<file path="config.mk">
export PLATFORM = asap7
export DESIGN_NAME = rxpy_byte_buf_flat
export DESIGN_NICKNAME = d
export VERILOG_FILES = /design/src/rtl/rxpy_byte_buf_if.sv /design/src/rtl/rxpy_byte_buf.sv /design/src/flat_wrapper.sv
export SDC_FILE = /design/constraint.sdc
export NUM_CORES = 1
export LEC_CHECK = 0
export ABC_CLOCK_PERIOD_IN_PS = 369
export BUFFER_PORTS_ARGS = -buffer_cell BUFx2_ASAP7_75t_R
export CAP_MARGIN = 40
export CORE_MARGIN = 1.2
export CORE_UTILIZATION = 50
export CORNER = BC
export CTS_BUF_LIST = BUFx8_ASAP7_75t_R BUFx16f_ASAP7_75t_R
export CTS_CLUSTER_DIAMETER = 50
export CTS_CLUSTER_SIZE = 25
export DETAILED_ROUTE_END_ITERATION = 10
export MAX_ROUTING_LAYER = M5
export PLACE_DENSITY = 0.68
export SLEW_MARGIN = 10
export SYNTH_ARGS = -nofsm -noshare
export SYNTH_HDL_FRONTEND = slang
export SYNTH_SLANG_ARGS = --single-unit
</file>
<file path="constraint.sdc">
# times in ps, capacitances in fF
create_clock -name clk_6M -period 369 [get_ports clk_6M]
set_input_delay 73.8 -clock clk_6M [delete_from_list [all_inputs] [get_ports clk_6M]]
set_output_delay 73.8 -clock clk_6M [all_outputs]
set_load 1 [all_outputs]
</file>
<file path="src/rtl/rxpy_byte_buf_if.sv">
// Decoder-side bit stream and link-controller FIFO read port of rxpy_byte_buf.
// The master drives the decoder strobes and rd_en; the slave (the buffer) returns FIFO and status.
interface rxpy_byte_buf_if #(
    parameter int AW = 5
) ();
    logic          dec_st_p;
    logic          bit_vld_p;
    logic          bit_in;
    logic          dec_endp;
    logic          crcgood;
    logic          existpyheader;
    logic          BRss;
    logic [12:0]   pylenbit;
    logic          rd_en;
    logic [7:0]    rd_data;
    logic          fifo_empty;
    logic          fifo_full;
    logic [AW:0]   fifo_count;
    logic          rx_done_p;
    logic          rx_crcok;
    logic [9:0]    rx_bytecnt;
    logic          rx_ovf;

    modport master (
        output dec_st_p, bit_vld_p, bit_in, dec_endp, crcgood,
        output existpyheader, BRss, pylenbit, rd_en,
        input  rd_data, fifo_empty, fifo_full, fifo_count,
        input  rx_done_p, rx_crcok, rx_bytecnt, rx_ovf
    );

    modport slave (
        input  dec_st_p, bit_vld_p, bit_in, dec_endp, crcgood,
        input  existpyheader, BRss, pylenbit, rd_en,
        output rd_data, fifo_empty, fifo_full, fifo_count,
        output rx_done_p, rx_crcok, rx_bytecnt, rx_ovf
    );
endinterface

</file>
<file path="src/rtl/rxpy_byte_buf.sv">
// Rx payload byte assembler: strips header, packs bits LSB-first into a FWFT byte FIFO.
// Define RXPYBUF_HDR_KEEP_EN to pack and store the header bytes ahead of the data.
module rxpy_byte_buf #(
    parameter int DEPTH = 32,
    parameter int AW    = 5
) (
    input logic clk_6M,
    input logic rstz,
    rxpy_byte_buf_if.slave bus
);

    typedef enum logic [2:0] {IDLE, HDR, DATA, TAIL, DONE} st_t;

    localparam logic [AW:0] FULLV = (AW+1)'(DEPTH);

    st_t         st;
    logic [7:0]  sr;
    logic [3:0]  bcnt;
    logic [4:0]  hcnt;
    logic [12:0] dcnt;
    logic [12:0] plen;
    logic        hdr8;
    logic        wr_pend;
    logic [7:0]  wr_byte;
    logic        done_q;
    logic        crcok_q;
    logic [9:0]  bytecnt;
    logic        ovf_q;

    logic [7:0]    mem [DEPTH];
    logic [AW-1:0] wptr;
    logic [AW-1:0] rptr;
    logic [AW:0]   cnt;

    logic       take;
    logic       pack;
    logic [7:0] nsr;
    logic [3:0] nbc;
    logic       hdr_last;
    logic       dat_last;
    logic       endp;
    logic       flush;
    logic       full;
    logic       rd_do;
    logic       wr_do;

    always_comb begin
        take = bus.bit_vld_p && (st == HDR || st == DATA);
`ifdef RXPYBUF_HDR_KEEP_EN
        pack = take;
`else
        pack = bus.bit_vld_p && (st == DATA);
`endif
        nsr = sr;
        nbc = bcnt;
        // bit k of a byte lands at sr[k]: partial bytes come out zero-padded
        if (pack) begin
            nsr[bcnt[2:0]] = bus.bit_in;
            nbc = bcnt + 4'd1;
        end
        hdr_last = take && (st == HDR) && (hcnt == (hdr8 ? 5'd7 : 5'd15));
        dat_last = take && (st == DATA) && ((dcnt + 13'd1) == plen);
        endp     = bus.dec_endp && (st == HDR || st == DATA || st == TAIL);
        flush    = (nbc == 4'd8) || ((dat_last || endp) && (nbc != 4'd0));
    end

    assign full  = (cnt == FULLV);
    assign rd_do = bus.rd_en && (cnt != '0);
    assign wr_do = wr_pend && (!full || rd_do);

    always_ff @(posedge clk_6M or negedge rstz) begin
        if (!rstz) begin
            st      <= IDLE;
            sr      <= '0;
            bcnt    <= '0;
            hcnt    <= '0;
            dcnt    <= '0;
            plen    <= '0;
            hdr8    <= 1'b0;
            wr_pend <= 1'b0;
            wr_byte <= '0;
            done_q  <= 1'b0;
            crcok_q <= 1'b0;
            bytecnt <= '0;
        end else begin
            done_q  <= 1'b0;
            wr_pend <= 1'b0;
            if (bus.dec_st_p) begin
                sr      <= '0;
                bcnt    <= '0;
                hcnt    <= '0;
                dcnt    <= '0;
                plen    <= bus.pylenbit;
                hdr8    <= bus.BRss;
                bytecnt <= '0;
                if (bus.existpyheader)
                    st <= HDR;
                else if (bus.pylenbit == '0)
                    st <= TAIL;
                else
                    st <= DATA;
            end else begin
                sr   <= nsr;
                bcnt <= nbc;
                if (take && st == HDR)
                    hcnt <= hcnt + 5'd1;
                if (take && st == DATA)
                    dcnt <= dcnt + 13'd1;
                if (flush) begin
                    wr_pend <= 1'b1;
                    wr_byte <= nsr;
                    sr      <= '0;
                    bcnt    <= '0;
                    if (bytecnt != 10'd1023)
                        bytecnt <= bytecnt + 10'd1;
                end
                unique case (st)
                    IDLE: st <= IDLE;
                    HDR:  if (hdr_last) st <= (plen == '0) ? TAIL : DATA;
                    DATA: if (dat_last) st <= TAIL;
                    TAIL: st <= TAIL;
                    DONE: st <= IDLE;
                    default: st <= IDLE;
                endcase
                // completion overrides any header/data transition in the same cycle
                if (endp) begin
                    st      <= DONE;
                    done_q  <= 1'b1;
                    crcok_q <= bus.crcgood;
                end
            end
        end
    end

    always_ff @(posedge clk_6M or negedge rstz) begin
        if (!rstz) begin
            wptr  <= '0;
            rptr  <= '0;
            cnt   <= '0;
            ovf_q <= 1'b0;
        end else if (bus.dec_st_p) begin
            wptr  <= '0;
            rptr  <= '0;
            cnt   <= '0;
            ovf_q <= 1'b0;
        end else begin
            if (wr_do)
                wptr <= wptr + AW'(1);
            if (rd_do)
                rptr <= rptr + AW'(1);
            if (wr_do && !rd_do)
                cnt <= cnt + (AW+1)'(1);
            else if (!wr_do && rd_do)
                cnt <= cnt - (AW+1)'(1);
            if (wr_pend && !wr_do)
                ovf_q <= 1'b1;
        end
    end

    always_ff @(posedge clk_6M or negedge rstz) begin
        if (!rstz) begin
            for (int i = 0; i < DEPTH; i++)
                mem[i] <= '0;
        end else if (wr_do && !bus.dec_st_p) begin
            mem[wptr] <= wr_byte;
        end
    end

    assign bus.rd_data    = mem[rptr];
    assign bus.fifo_empty = (cnt == '0);
    assign bus.fifo_full  = full;
    assign bus.fifo_count = cnt;
    assign bus.rx_done_p  = done_q;
    assign bus.rx_crcok   = crcok_q;
    assign bus.rx_bytecnt = bytecnt;
    assign bus.rx_ovf     = ovf_q;

endmodule

</file>
<file path="src/flat_wrapper.sv">
// flat-port wrapper written by rule: the top's interface ports become plain ports
module rxpy_byte_buf_flat 
#(
    parameter int DEPTH = 32,
    parameter int AW    = 5
)
  (clk_6M, rstz, bus_dec_st_p, bus_bit_vld_p, bus_bit_in, bus_dec_endp, bus_crcgood, bus_existpyheader, bus_BRss, bus_pylenbit, bus_rd_en, bus_rd_data, bus_fifo_empty, bus_fifo_full, bus_fifo_count, bus_rx_done_p, bus_rx_crcok, bus_rx_bytecnt, bus_rx_ovf);
  rxpy_byte_buf_if #(.AW(AW)) bus_i ();
  input logic clk_6M;
  input logic rstz;
  input wire logic [$bits(bus_i.dec_st_p)-1:0] bus_dec_st_p;
  input wire logic [$bits(bus_i.bit_vld_p)-1:0] bus_bit_vld_p;
  input wire logic [$bits(bus_i.bit_in)-1:0] bus_bit_in;
  input wire logic [$bits(bus_i.dec_endp)-1:0] bus_dec_endp;
  input wire logic [$bits(bus_i.crcgood)-1:0] bus_crcgood;
  input wire logic [$bits(bus_i.existpyheader)-1:0] bus_existpyheader;
  input wire logic [$bits(bus_i.BRss)-1:0] bus_BRss;
  input wire logic [$bits(bus_i.pylenbit)-1:0] bus_pylenbit;
  input wire logic [$bits(bus_i.rd_en)-1:0] bus_rd_en;
  output wire logic [$bits(bus_i.rd_data)-1:0] bus_rd_data;
  output wire logic [$bits(bus_i.fifo_empty)-1:0] bus_fifo_empty;
  output wire logic [$bits(bus_i.fifo_full)-1:0] bus_fifo_full;
  output wire logic [$bits(bus_i.fifo_count)-1:0] bus_fifo_count;
  output wire logic [$bits(bus_i.rx_done_p)-1:0] bus_rx_done_p;
  output wire logic [$bits(bus_i.rx_crcok)-1:0] bus_rx_crcok;
  output wire logic [$bits(bus_i.rx_bytecnt)-1:0] bus_rx_bytecnt;
  output wire logic [$bits(bus_i.rx_ovf)-1:0] bus_rx_ovf;
  assign bus_i.dec_st_p = bus_dec_st_p;
  assign bus_i.bit_vld_p = bus_bit_vld_p;
  assign bus_i.bit_in = bus_bit_in;
  assign bus_i.dec_endp = bus_dec_endp;
  assign bus_i.crcgood = bus_crcgood;
  assign bus_i.existpyheader = bus_existpyheader;
  assign bus_i.BRss = bus_BRss;
  assign bus_i.pylenbit = bus_pylenbit;
  assign bus_i.rd_en = bus_rd_en;
  assign bus_rd_data = bus_i.rd_data;
  assign bus_fifo_empty = bus_i.fifo_empty;
  assign bus_fifo_full = bus_i.fifo_full;
  assign bus_fifo_count = bus_i.fifo_count;
  assign bus_rx_done_p = bus_i.rx_done_p;
  assign bus_rx_crcok = bus_i.rx_crcok;
  assign bus_rx_bytecnt = bus_i.rx_bytecnt;
  assign bus_rx_ovf = bus_i.rx_ovf;
  rxpy_byte_buf #(.DEPTH(DEPTH), .AW(AW)) u_core (.clk_6M(clk_6M), .rstz(rstz), .bus(bus_i));
endmodule
</file>
==> load_flow_metrics.sql, run 1 <==
INSERT INTO impl_metrics (metric_group, metric, value, unit) VALUES
('setup_path', 'critical_path_source_type', 'flop', ''),
('final_layout', 'most-common-layout-cells', 'DFFASRHQNx1 (341), TIEHIx1 (341), NAND2x1 (294)', ''),
('sta', 'hold_violations', '0', ''),
('status', 'outcome', 'finished with violations', ''),
('sta', 'max_clock_freq', '2.62', 'GHz'),
('flow_run', 'max-cap-violations', '0', ''),
('sta', 'finalSetupViolCount', '8', ''),
('setup_path', 'standard_cell_with_the_maximum_stage_delay_on_the_critical_path', 'DFFASRHQNx1', ''),
('floorplanning', 'die_w', '25.8', 'um'),
('setup_path', 'critical_path.n_buffers_inverters', '4', ''),
('cts', 'max-clock-path-buffers', '3', ''),
('hold_path', 'min-delay-path-class', 'in2async', ''),
('placement', 'dpl.hpwl', '3870', 'um'),
('placement', 'finalWeightedCongestion', '0.609', ''),
('sta', 'fin_crit_sh', '1.04', ''),
('detailed_routing', 'dr_total_vias', '19000', ''),
('grt', 'largest_net_degree_at_the_start_of_global_routing', '77', ''),
('final_layout', 'area_delta_synth_final', '9.46', '%'),
('grt', 'first_pass_grt_wire_length', '9320', 'um'),
('final_layout', 'n_antenna_cell', '0', ''),
('detailed_routing', 'routedWlPerCell', '2.47', 'um'),
('floorplanning', 'placeableCoreArea', '543', 'um2'),
('sta', 'holdWs', '10.6', 'ps'),
('setup_path', 'worst-r2r-setup-slack', '30', 'ps'),
('detailed_routing', 'dr.pass1.iters', '5', ''),
('sta', 'fin_crit', '382', 'ps'),
('yosys', 'netlist_area', '275', 'um2'),
('setup_path', 'critical-path-top-cell-by-count', 'OA211x2', ''),
('sta', 'tightest_slew', '186', 'ps'),
('grt', 'number_of_global_route_vias_before_repair', '17000', ''),
('setup_path', 'ff2ff_path_depth', '8', ''),
('floorplanning', 'dieArea', '668', 'um2'),
('setup_path', 'timing.setup.critical_path_class', 'reg2out', ''),
('power_and_ir_drop', 'p_per_area', '12800', 'nW/um2'),
('final_layout', 'number_of_nets_in_the_finished_design', '2286', ''),
('yosys', 'synth.lib_cells_used.distinct', '41', ''),
('setup_path', 'worstSetupEndpointType', 'output port', ''),
('power_and_ir_drop', 'vdd_drop_max', '0.00562', 'V'),
('sta', 'unrepaired_setup_endpoints_after_global_routing', 'true', ''),
('detailed_routing', 'drt_drc', '0', ''),
('yosys', 'netlist_instances', '1955', ''),
('setup_path', 'timing.rr.end', 'u_core.bus.rx_bytecnt[2]', ''),
('sta', 'slew_viol_final', '0', ''),
('setup_path', 'crit_path_cell_trace', 'BUFx6f > INVx4 > BUFx10 > AO21x1 > OR2x2 > OA211x2 > OR3x1 > OA211x2 > NOR2x1 > BUFx2', ''),
('cts', 'clk_pin_slew_worst_paths', '20', 'ps'),
('power_and_ir_drop', 'p_leak', '0.162', 'uW'),
('status', 'violations_in_the_final_reports', 'negative setup slack', ''),
('detailed_routing', 'final_antenna_net_count', '0', ''),
('grt', 'aggregate_global_route_resource_usage', '0.139', ''),
('setup_path', 'crit_cells', '10', ''),
('sta', 'fin_skew', '8.48', 'ps'),
('yosys', 'synth_warnings', '1', ''),
('floorplanning', 'rows', '86', ''),
('sta', 'max-slew-margin-rel', '0.419', ''),
('detailed_routing', 'drt-initial-drc-count', '549', ''),
('setup_path', 'critPathMaxStageDelay', '51', 'ps'),
('yosys', 'part_of_the_yosys_area_used_for_sequential_elements', '0.470', ''),
('cts', 'tritoncts', 'done', ''),
('setup_path', 'critPathMaxFanout', '13', ''),
('floorplanning', 'initial_core_util', '0.506', ''),
('setup_path', 'critPathArrivalTime', '308', 'ps'),
('setup_path', 'crit_family', 'compound AO/OA/AOI/OAI gates', ''),
('setup_path', 'worstReg2RegStart', 'u_core.dcnt[1]', ''),
('yosys', 'postSynthAreaPerCell', '0.141', 'um2'),
('grt', 'globalRoute.totalOverflow', '0', ''),
('cts', 'cts-buffers-inserted', '17', ''),
('placement', 'port_buffers', '51', ''),
('sta', 'finalWorstSetupSlack', '-13.3', 'ps'),
('placement', 'dpl_worst_slack', '36.4', 'ps'),
('cts', 'cts_root_buffer', 'BUFx8', ''),
('final_layout', 'share_of_final_layout_standard_cells_stronger_than_drive_strength_1', '0.314', ''),
('yosys', 'synth.ff_latch_count', '341', ''),
('detailed_routing', 'drt-total-wl', '6020', 'um'),
('sta', 'tns', '-92.9', 'ps'),
('cts', 'cts_sinks', '341', ''),
('cts', 'clk-insertion-delay-late', '70', 'ps'),
('setup_path', 'timing.critical_path.required', '295', 'ps'),
('floorplanning', 'die_height', '25.8', 'um'),
('floorplanning', 'io_pins', '52', ''),
('detailed_routing', 'avgViaCountPerCell', '7.79', ''),
('cts', 'cts.htree.levels', '1', '');
[timing repair]
item                                    CTS  global route
pin swaps                                 6             3
hold buffers                              0             0
setup buffers                             7             0
gates resized for setup                  51             6
endpoints found under the setup margin    8             8
cloned                                    6             1
[cells by family after synthesis]
kind of cell	count (synthesis)	synth area share
simple gates	688	0.224
compound gates	578	0.217
flops	341	0.470
buf+inv	315	0.0691
xor+xnor	31	0.0181
fa+ha+maj	1	0.000743
other cells	1	0.000159
[report_power, final]
| group | switching (uW) | internal, uW | total, uW | leakage (uW) |
|---|---|---|---|---|
| combinational | 847 | 892 | 1740 | 0.118 |
| clock | 467 | 392 | 859 | 0.00527 |
| sequential | 83.8 | 1150 | 1240 | 0.0390 |
| total | 1400 | 2440 | 3840 | 0.162 |
[stage by stage]
stage           util  power [uW]  area, um2  instances
2_1_floorplan      -        2560        290       2295
3_3_place_gp   0.534        2810        290       2392
3_5_place_dp   0.537        2850        292       2401
4_1_cts        0.553        3820        300       2433
5_1_grt        0.554        3950        301       2434
6_report       0.554        3840        301       2434
[worst register-to-register path, stage by stage, from the launching register on]
cell and delay [ps]:
DFFASRHQNx1 59, OR5x1 55, OR5x1 50, XNOR2x1 20
OR4x1 29, OR3x2 28, OAI21x1 45, OAI21x1 22
AO32x1 25
[final cells by class]
type | count | area, um2
Tap cell | 172 | 5.02
Timing Repair Buffer | 107 | 12.0
Sequential cell | 341 | 129
Multi-Input combinational cell | 1298 | 127
Inverter | 156 | 6.95
Clock buffer | 17 | 5.02
Fill cell | 2774 | 242
Tie cell | 341 | 14.9
Clock inverter | 2 | 0.496
[how the worst max path moves through the flow]
stage                              start                 to
final                     u_core.rptr[0]     bus_rd_data[3]
after global routing      u_core.rptr[0]     bus_rd_data[4]
after CTS                 u_core.rptr[0]     bus_rd_data[1]
after detailed placement  u_core.dcnt[1]  u_core.wr_byte[2]
after global placement    u_core.dcnt[1]  u_core.wr_byte[2]
after floorplan           u_core.dcnt[1]  u_core.wr_byte[2]
[sequential cells by signal, summed over array words and instances, names as in the netlist, 3 cells and up]
register               cells
u_core.bcnt                4
u_core.bus.fifo_count      6
u_core.bus.rx_bytecnt     10
u_core.dcnt               13
u_core.hcnt                5
u_core.mem               256
u_core.plen               13
u_core.rptr                5
u_core.sr                  8
u_core.st                  3
u_core.wptr                5
u_core.wr_byte             8
[Yosys cell counts (all sizes together)]
cell type / number / area [um2]
DFFASRHQN: 341 / 129
NAND2: 300 / 26.2
OA21: 274 / 28.0
BUF: 159 / 12.1
INV: 156 / 6.87
AO21: 140 / 12.2
OA211: 121 / 14.1
OR3: 121 / 10.9
AND2: 93 / 8.14
NOR2: 45 / 3.94
AND3: 43 / 3.76
OR2: 42 / 3.73
OAI21: 24 / 2.80
XNOR2: 21 / 3.38
OR4: 20 / 2.06
AND4: 10 / 1.04
XOR2: 10 / 1.60
AO32: 7 / 0.816
OR5: 7 / 0.816
AOI21: 5 / 0.583
AND5: 4 / 0.467
AOI211: 2 / 0.350
AOI22: 2 / 0.292
NOR3: 2 / 0.321
AO31: 1 / 0.233
AOI221: 1 / 0.204
FA: 1 / 0.204
NAND3: 1 / 0.160
OAI22: 1 / 0.146
TIEHI: 1 / 0.0437
[routing by layer]
metal / GRT usage / wire length (um) / vias up
M2: 0.261 / 2250 / 11000
M5: 0.0108 / 91 / 0
M1: - / - / 6797
M4: 0.0186 / 597 / 84
M7: - / 0 / -
M6: - / 0 / 0
M3: 0.227 / 3070 / 1132
Power figures use the tool's default switching activity.
==> run 2: changes to the inputs <==
--- a/config.mk
+++ b/config.mk
@@ -5,7 +5,7 @@
 export SDC_FILE = /design/constraint.sdc
 export NUM_CORES = 1
 export LEC_CHECK = 0
-export ABC_CLOCK_PERIOD_IN_PS = 369
+export ABC_CLOCK_PERIOD_IN_PS = 438
 export BUFFER_PORTS_ARGS = -buffer_cell BUFx2_ASAP7_75t_R
 export CAP_MARGIN = 40
 export CORE_MARGIN = 1.2
==> constraint.sdc (replaced) <==
# times in ps, capacitances in fF
create_clock -name clk_6M -period 438 [get_ports clk_6M]
set_input_delay 87.6 -clock clk_6M [delete_from_list [all_inputs] [get_ports clk_6M]]
set_output_delay 87.6 -clock clk_6M [all_outputs]
set_load 1 [all_outputs]
==> run 2 against run 1 <==
The flow now finishes without violations. Sequential power down 15%. Sequential cell count unchanged. Combinational power down 24%. Clock power down 17%. Wire length down 2.8%. Worst setup slack better by 25 ps. Total power down 19%. Critical endpoint is now bus_rd_data[2]. Largest cell class unchanged. Highest routed layer unchanged.
==> load_flow_metrics.sql, run 2 (synthesized netlist as in run 1, its figures left out) <==
INSERT INTO impl_metrics (metric_group, metric, value, unit) VALUES
('flow_run', 'max-cap-violations', '0', ''),
('placement', 'port_buffers', '51', ''),
('sta', 'finalWorstSetupSlack', '12.0', 'ps'),
('detailed_routing', 'route.m4.wl', '527', 'um'),
('setup_path', 'critical_path_source_type', 'flop', ''),
('sta', 'hold_violations', '0', ''),
('setup_path', 'critPathArrivalTime', '338', 'ps'),
('grt', 'number_of_global_route_vias_before_repair', '16500', ''),
('cts', 'cts-buffers-inserted', '17', ''),
('cts', 'postCtsSetupBuffers', '0', ''),
('final_layout', 'stdcell_area', '296', 'um2'),
('setup_path', 'critPathMaxStageDelay', '56', 'ps'),
('placement', 'dpl.hpwl', '3910', 'um'),
('floorplanning', 'die_height', '25.8', 'um'),
('sta', 'max-slew-margin-rel', '0.560', ''),
('setup_path', 'worstSetupEndpointType', 'output port', ''),
('setup_path', 'critical_path.n_buffers_inverters', '4', ''),
('detailed_routing', 'drt_drc', '0', ''),
('floorplanning', 'initial_core_util', '0.506', ''),
('final_layout', 'fillers', '2771', ''),
('cts', 'cts-hold-fix-buffers', '0', ''),
('floorplanning', 'io_pins', '52', ''),
('final_layout', 'area_delta_synth_final', '7.90', '%'),
('final_layout', 'number_of_nets_in_the_finished_design', '2266', ''),
('cts', 'clk_pin_slew_worst_paths', '16', 'ps'),
('final_layout', 'multiInputGateArea', '126', 'um2'),
('final_layout', 'most_flops_register', 'u_core.mem', ''),
('final_layout', 'largest_register_ffs', '256', ''),
('cts', 'tritoncts', 'done', ''),
('sta', 'fin_crit', '426', 'ps'),
('floorplanning', 'placeableCoreArea', '543', 'um2'),
('setup_path', 'crit_cells', '10', ''),
('final_layout', 'regArea', '129', 'um2'),
('final_layout', 'core_util_final', '0.546', ''),
('floorplanning', 'dieArea', '668', 'um2'),
('sta', 'fin_crit_sh', '0.973', ''),
('detailed_routing', 'wl_m3', '2970', 'um'),
('cts', 'cts_sinks', '341', ''),
('status', 'outcome', 'finished clean', ''),
('setup_path', 'ff2ff_path_depth', '8', ''),
('sta', 'unrepaired_setup_endpoints_after_global_routing', 'false', ''),
('sta', 'fin_skew', '6.60', 'ps'),
('detailed_routing', 'drt-total-wl', '5850', 'um'),
('setup_path', 'cp-startpoint', 'u_core.rptr[0]', ''),
('setup_path', 'worstReg2RegStart', 'u_core.dcnt[0]', ''),
('grt', 'first_pass_grt_wire_length', '9060', 'um'),
('detailed_routing', 'dr_total_vias', '18900', ''),
('detailed_routing', 'routedWlPerCell', '2.42', 'um'),
('detailed_routing', 'dr.pass1.iters', '4', ''),
('sta', 'tns', '0', 'ps'),
('setup_path', 'crit_family', 'buffers and inverters', ''),
('power_and_ir_drop', 'p_per_area', '10400', 'nW/um2'),
('final_layout', 'most-common-layout-cells', 'DFFASRHQNx1 (341), TIEHIx1 (341), NAND2x1 (300)', ''),
('final_layout', 'n_antenna_cell', '0', ''),
('cts', 'clk-insertion-delay-late', '67', 'ps'),
('detailed_routing', 'avgViaCountPerCell', '7.81', ''),
('sta', 'max_clock_freq', '2.35', 'GHz'),
('setup_path', 'critical-path-top-cell-by-count', 'OA211x2', ''),
('setup_path', 'timing.critical_path.required', '350', 'ps'),
('power_and_ir_drop', 'vdd_drop_max', '0.00551', 'V'),
('placement', 'finalWeightedCongestion', '0.624', ''),
('sta', 'slew_viol_final', '0', ''),
('setup_path', 'crit_path_cell_trace', 'BUFx6f > BUFx4f > NAND2x1 > OA211x2 > INVx1 > OA211x2 > OR3x1 > OA211x2 > NOR2x1 > BUFx2', ''),
('setup_path', 'critPathMaxFanout', '57', ''),
('grt', 'aggregate_global_route_resource_usage', '0.134', ''),
('sta', 'tightest_slew', '141', 'ps'),
('setup_path', 'timing.setup.critical_path_class', 'reg2out', ''),
('floorplanning', 'rows', '86', ''),
('cts', 'post_cts_resized', '0', ''),
('sta', 'finalSetupViolCount', '0', ''),
('cts', 'max-clock-path-buffers', '3', ''),
('floorplanning', 'die_w', '25.8', 'um'),
('setup_path', 'standard_cell_with_the_maximum_stage_delay_on_the_critical_path', 'DFFASRHQNx1', ''),
('placement', 'postPlaceCellArea', '291', 'um2'),
('grt', 'largest_net_degree_at_the_start_of_global_routing', '91', ''),
('cts', 'cts.htree.levels', '1', ''),
('power_and_ir_drop', 'p_leak', '0.155', 'uW'),
('placement', 'dpl_worst_slack', '85.9', 'ps'),
('cts', 'cts_root_buffer', 'BUFx8', ''),
('grt', 'globalRoute.totalOverflow', '0', ''),
('detailed_routing', 'drt-initial-drc-count', '572', ''),
('detailed_routing', 'final_antenna_net_count', '0', ''),
('final_layout', 'reg.largest.list', 'u_core.mem: 256 flops, u_core.dcnt: 13 flops, u_core.plen: 13 flops', ''),
('final_layout', 'share_of_final_layout_standard_cells_stronger_than_drive_strength_1', '0.303', ''),
('detailed_routing', 'm2_length', '2260', 'um'),
('hold_path', 'min-delay-path-class', 'in2async', '');
run 2: cell types whose count changed in the layout (fill, tap and decap cells not counted), sizes merged:
cell | before | now
BUF | 124 | 104
INV | 157 | 156
run 2: final cells by class:
cell class	instances	area share
Multi-Input combinational cell	1298	0.427
Tie cell	341	0.0503
Tap cell	172	0.0169
Clock buffer	17	0.0169
Timing Repair Buffer	87	0.0289
Inverter	156	0.0232
Clock inverter	1	0.00118
Sequential cell	341	0.436
run 2: metrics by stage:
stage / instances / hold slack, ps / total power, uW
floorplan: 2295 / 38.3 / 2160
global placement: 2385 / 39.4 / 2350
detailed placement: 2395 / 40.1 / 2390
CTS: 2413 / 23.3 / 3090
global route: 2413 / 22.2 / 3190
finish: 2413 / 22.1 / 3090
run 2: layer usage:
layer,GRT usage,share of wire,vias up
M7,-,0,-
M6,-,0,0
M5,0.0109,0.015,0
M4,0.0147,0.090,83
M3,0.215,0.51,1105
M2,0.261,0.39,10900
M1,-,-,6756
run 2: power by group:
part / total (uW) / internal [uW] / switching, uW
Combinational: 1330 / 669 / 664
Clock: 715 / 327 / 388
Sequential: 1050 / 972 / 73.0
Total: 3090 / 1970 / 1130
run 2: worst paths after layout:
| kind | to | slack, ps |
|---|---|---|
| worst max-delay path | bus_rd_data[2] | 12 |
| worst max register to register | u_core.wr_byte[2] | 91 |
| min in group clk_6M | u_core.st[1] | 26 |
| max in group asynchronous | u_core.mem[112] | 308 |
| worst min register to register | u_core.bus.rx_bytecnt[9] | 40 |
| worst min-delay path | u_core.mem[136] | 22 |
==> run 3: changes to the inputs <==
--- a/config.mk
+++ b/config.mk
@@ -17,6 +17,7 @@
 export DETAILED_ROUTE_END_ITERATION = 10
 export MAX_ROUTING_LAYER = M5
 export PLACE_DENSITY = 0.68
+export SETUP_SLACK_MARGIN = 50.0
 export SLEW_MARGIN = 10
 export SYNTH_ARGS = -nofsm -noshare
 export SYNTH_HDL_FRONTEND = slang
==> run 3 against run 2 <==
Clock skew up 1.5 ps. Non-clock buffer count up 18. Global-route usage up 0.40 points. Utilization up 0.68 points. Worst hold slack worse by 0.96 ps. First-iteration DRC count up 11%. Cell area up 1.3%. Largest power group unchanged.
==> load_flow_metrics.sql, run 3 (synthesized netlist as in run 1, its figures left out) <==
INSERT INTO impl_metrics (metric_group, metric, value, unit) VALUES
('cts', 'tritoncts', 'done', ''),
('final_layout', 'number_of_nets_in_the_finished_design', '2284', ''),
('setup_path', 'critPathMaxStageDelay', '50', 'ps'),
('floorplanning', 'placeableCoreArea', '543', 'um2'),
('setup_path', 'ff2ff_path_depth', '8', ''),
('sta', 'hold_violations', '0', ''),
('detailed_routing', 'm2_length', '2280', 'um'),
('cts', 'cts.htree.levels', '1', ''),
('final_layout', 'most_flops_register', 'u_core.mem', ''),
('cts', 'max-clock-path-buffers', '3', ''),
('setup_path', 'critical_path.n_buffers_inverters', '3', ''),
('setup_path', 'crit_family', 'compound AO/OA/AOI/OAI gates', ''),
('detailed_routing', 'dr.pass1.iters', '6', ''),
('setup_path', 'crit_path_cell_trace', 'BUFx6f > BUFx16f > AND2x4 > AO21x1 > OR2x2 > OA211x2 > OR3x1 > OA211x2 > NOR2x1 > BUFx3', ''),
('final_layout', 'largest_register_ffs', '256', ''),
('power_and_ir_drop', 'vdd_drop_max', '0.00391', 'V'),
('sta', 'tns', '0', 'ps'),
('setup_path', 'crit_cells', '10', ''),
('detailed_routing', 'drt-initial-drc-count', '633', ''),
('final_layout', 'regArea', '129', 'um2'),
('power_and_ir_drop', 'p_per_area', '10700', 'nW/um2'),
('detailed_routing', 'route.m4.wl', '567', 'um'),
('sta', 'fin_crit_sh', '0.902', ''),
('cts', 'cts-buffers-inserted', '17', ''),
('setup_path', 'standard_cell_with_the_maximum_stage_delay_on_the_critical_path', 'DFFASRHQNx1', ''),
('grt', 'largest_net_degree_at_the_start_of_global_routing', '65', ''),
('final_layout', 'fillers', '2764', ''),
('setup_path', 'worstReg2RegStart', 'u_core.dcnt[0]', ''),
('setup_path', 'critical-path-top-cell-by-count', 'OA211x2', ''),
('cts', 'clk_pin_slew_worst_paths', '16', 'ps'),
('cts', 'cts_root_buffer', 'BUFx8', ''),
('placement', 'finalWeightedCongestion', '0.624', ''),
('floorplanning', 'dieArea', '668', 'um2'),
('grt', 'first_pass_grt_wire_length', '9260', 'um'),
('detailed_routing', 'final_antenna_net_count', '0', ''),
('sta', 'max_clock_freq', '2.53', 'GHz'),
('floorplanning', 'die_w', '25.8', 'um'),
('final_layout', 'stdcell_count', '2431', ''),
('sta', 'slew_viol_final', '0', ''),
('setup_path', 'timing.critical_path.required', '350', 'ps'),
('hold_path', 'min-delay-path-class', 'in2async', ''),
('final_layout', 'area_delta_synth_final', '9.25', '%'),
('status', 'outcome', 'finished clean', ''),
('final_layout', 'multiInputGateArea', '127', 'um2'),
('setup_path', 'worstSetupEndpointType', 'output port', ''),
('sta', 'tightest_slew', '142', 'ps'),
('cts', 'cts-hold-fix-buffers', '0', ''),
('placement', 'place.detailed.instances', '2395', ''),
('floorplanning', 'die_height', '25.8', 'um'),
('setup_path', 'critical_path_source_type', 'flop', ''),
('detailed_routing', 'wl_m3', '3110', 'um'),
('cts', 'clk-insertion-delay-late', '69', 'ps'),
('final_layout', 'most-common-layout-cells', 'DFFASRHQNx1 (341), TIEHIx1 (341), NAND2x1 (299)', ''),
('final_layout', 'core_util_final', '0.553', ''),
('final_layout', 'reg.largest.list', 'u_core.mem: 256 flops, u_core.dcnt: 13 flops, u_core.plen: 13 flops', ''),
('final_layout', 'n_antenna_cell', '0', ''),
('floorplanning', 'rows', '86', ''),
('placement', 'port_buffers', '51', ''),
('placement', 'dpl.hpwl', '3910', 'um'),
('floorplanning', 'io_pins', '52', ''),
('detailed_routing', 'dr_total_vias', '19100', ''),
('sta', 'unrepaired_setup_endpoints_after_global_routing', 'true', ''),
('setup_path', 'critPathArrivalTime', '307', 'ps'),
('setup_path', 'cp-startpoint', 'u_core.rptr[0]', ''),
('sta', 'fin_crit', '395', 'ps'),
('setup_path', 'critPathMaxFanout', '7', ''),
('sta', 'max-slew-margin-rel', '0.557', ''),
('grt', 'number_of_global_route_vias_before_repair', '16600', ''),
('grt', 'globalRoute.totalOverflow', '0', ''),
('floorplanning', 'initial_core_util', '0.506', ''),
('detailed_routing', 'routedWlPerCell', '2.49', 'um'),
('detailed_routing', 'avgViaCountPerCell', '7.84', ''),
('cts', 'cts_sinks', '341', ''),
('detailed_routing', 'drt_drc', '0', ''),
('sta', 'fin_skew', '8.14', 'ps'),
('final_layout', 'share_of_final_layout_standard_cells_stronger_than_drive_strength_1', '0.309', ''),
('grt', 'aggregate_global_route_resource_usage', '0.138', ''),
('detailed_routing', 'drt-total-wl', '6060', 'um'),
('flow_run', 'max-cap-violations', '0', ''),
('detailed_routing', 'top_layer_used', 'M5', ''),
('sta', 'finalSetupViolCount', '0', ''),
('setup_path', 'timing.setup.critical_path_class', 'reg2out', ''),
('final_layout', 'stdcell_area', '300', 'um2'),
('placement', 'postPlaceCellArea', '291', 'um2'),
('power_and_ir_drop', 'p_leak', '0.161', 'uW');
run 3: changes by cell type in the layout (fill, tap and decap cells not counted), sizes merged:
cell / delta
BUF: +18
run 3: final timing paths:
path                                             to  slack (ps)
max in group asynchronous           u_core.mem[112]         303
max                                  bus_rd_data[3]          43
min reg2reg                u_core.bus.rx_bytecnt[9]          40
min in group clk_6M                    u_core.st[1]          26
min                                 u_core.mem[136]          21
max reg2reg                       u_core.wr_byte[2]          90
run 3: repair_timing:
item	4_1_cts	5_1_grt
cloned	6	2
setup buffers	9	1
gates resized for setup	45	5
endpoints found under the setup margin	8	8
pin swaps	5	10
run 3: power breakdown:
group          leakage (uW)  switching (uW)  internal [uW]  total (uW)
Sequential           0.0390            73.2            972        1050
Combinational         0.117             705            753        1460
Clock               0.00514             387            327         714
run 3: metrics by stage:
step / power (uW) / hold slack [ps] / setup slack (ps)
2_1_floorplan: 2160 / 38.3 / 133
3_3_place_gp: 2350 / 39.4 / 89.3
3_5_place_dp: 2390 / 40.1 / 85.9
4_1_cts: 3200 / 23.3 / 45.7
5_1_grt: 3310 / 22.2 / 36.4
6_report: 3220 / 21.2 / 43.1
run 3: cell type report:
class / instances / area share
clock buffer: 17 / 0.0167
clock inverter: 1 / 0.00117
inverter: 156 / 0.0231
multi-input combinational: 1298 / 0.422
sequential: 341 / 0.431
tap: 172 / 0.0167
tie: 341 / 0.0497
timing repair buffer: 105 / 0.0398
run 3: routing by layer:
layer / global-route usage / vias up
M1: - / 6792
M2: 0.265 / 11000
M3: 0.225 / 1188
M4: 0.0158 / 85
M5: 0.0109 / 0
M6: - / 0
M7: - / -
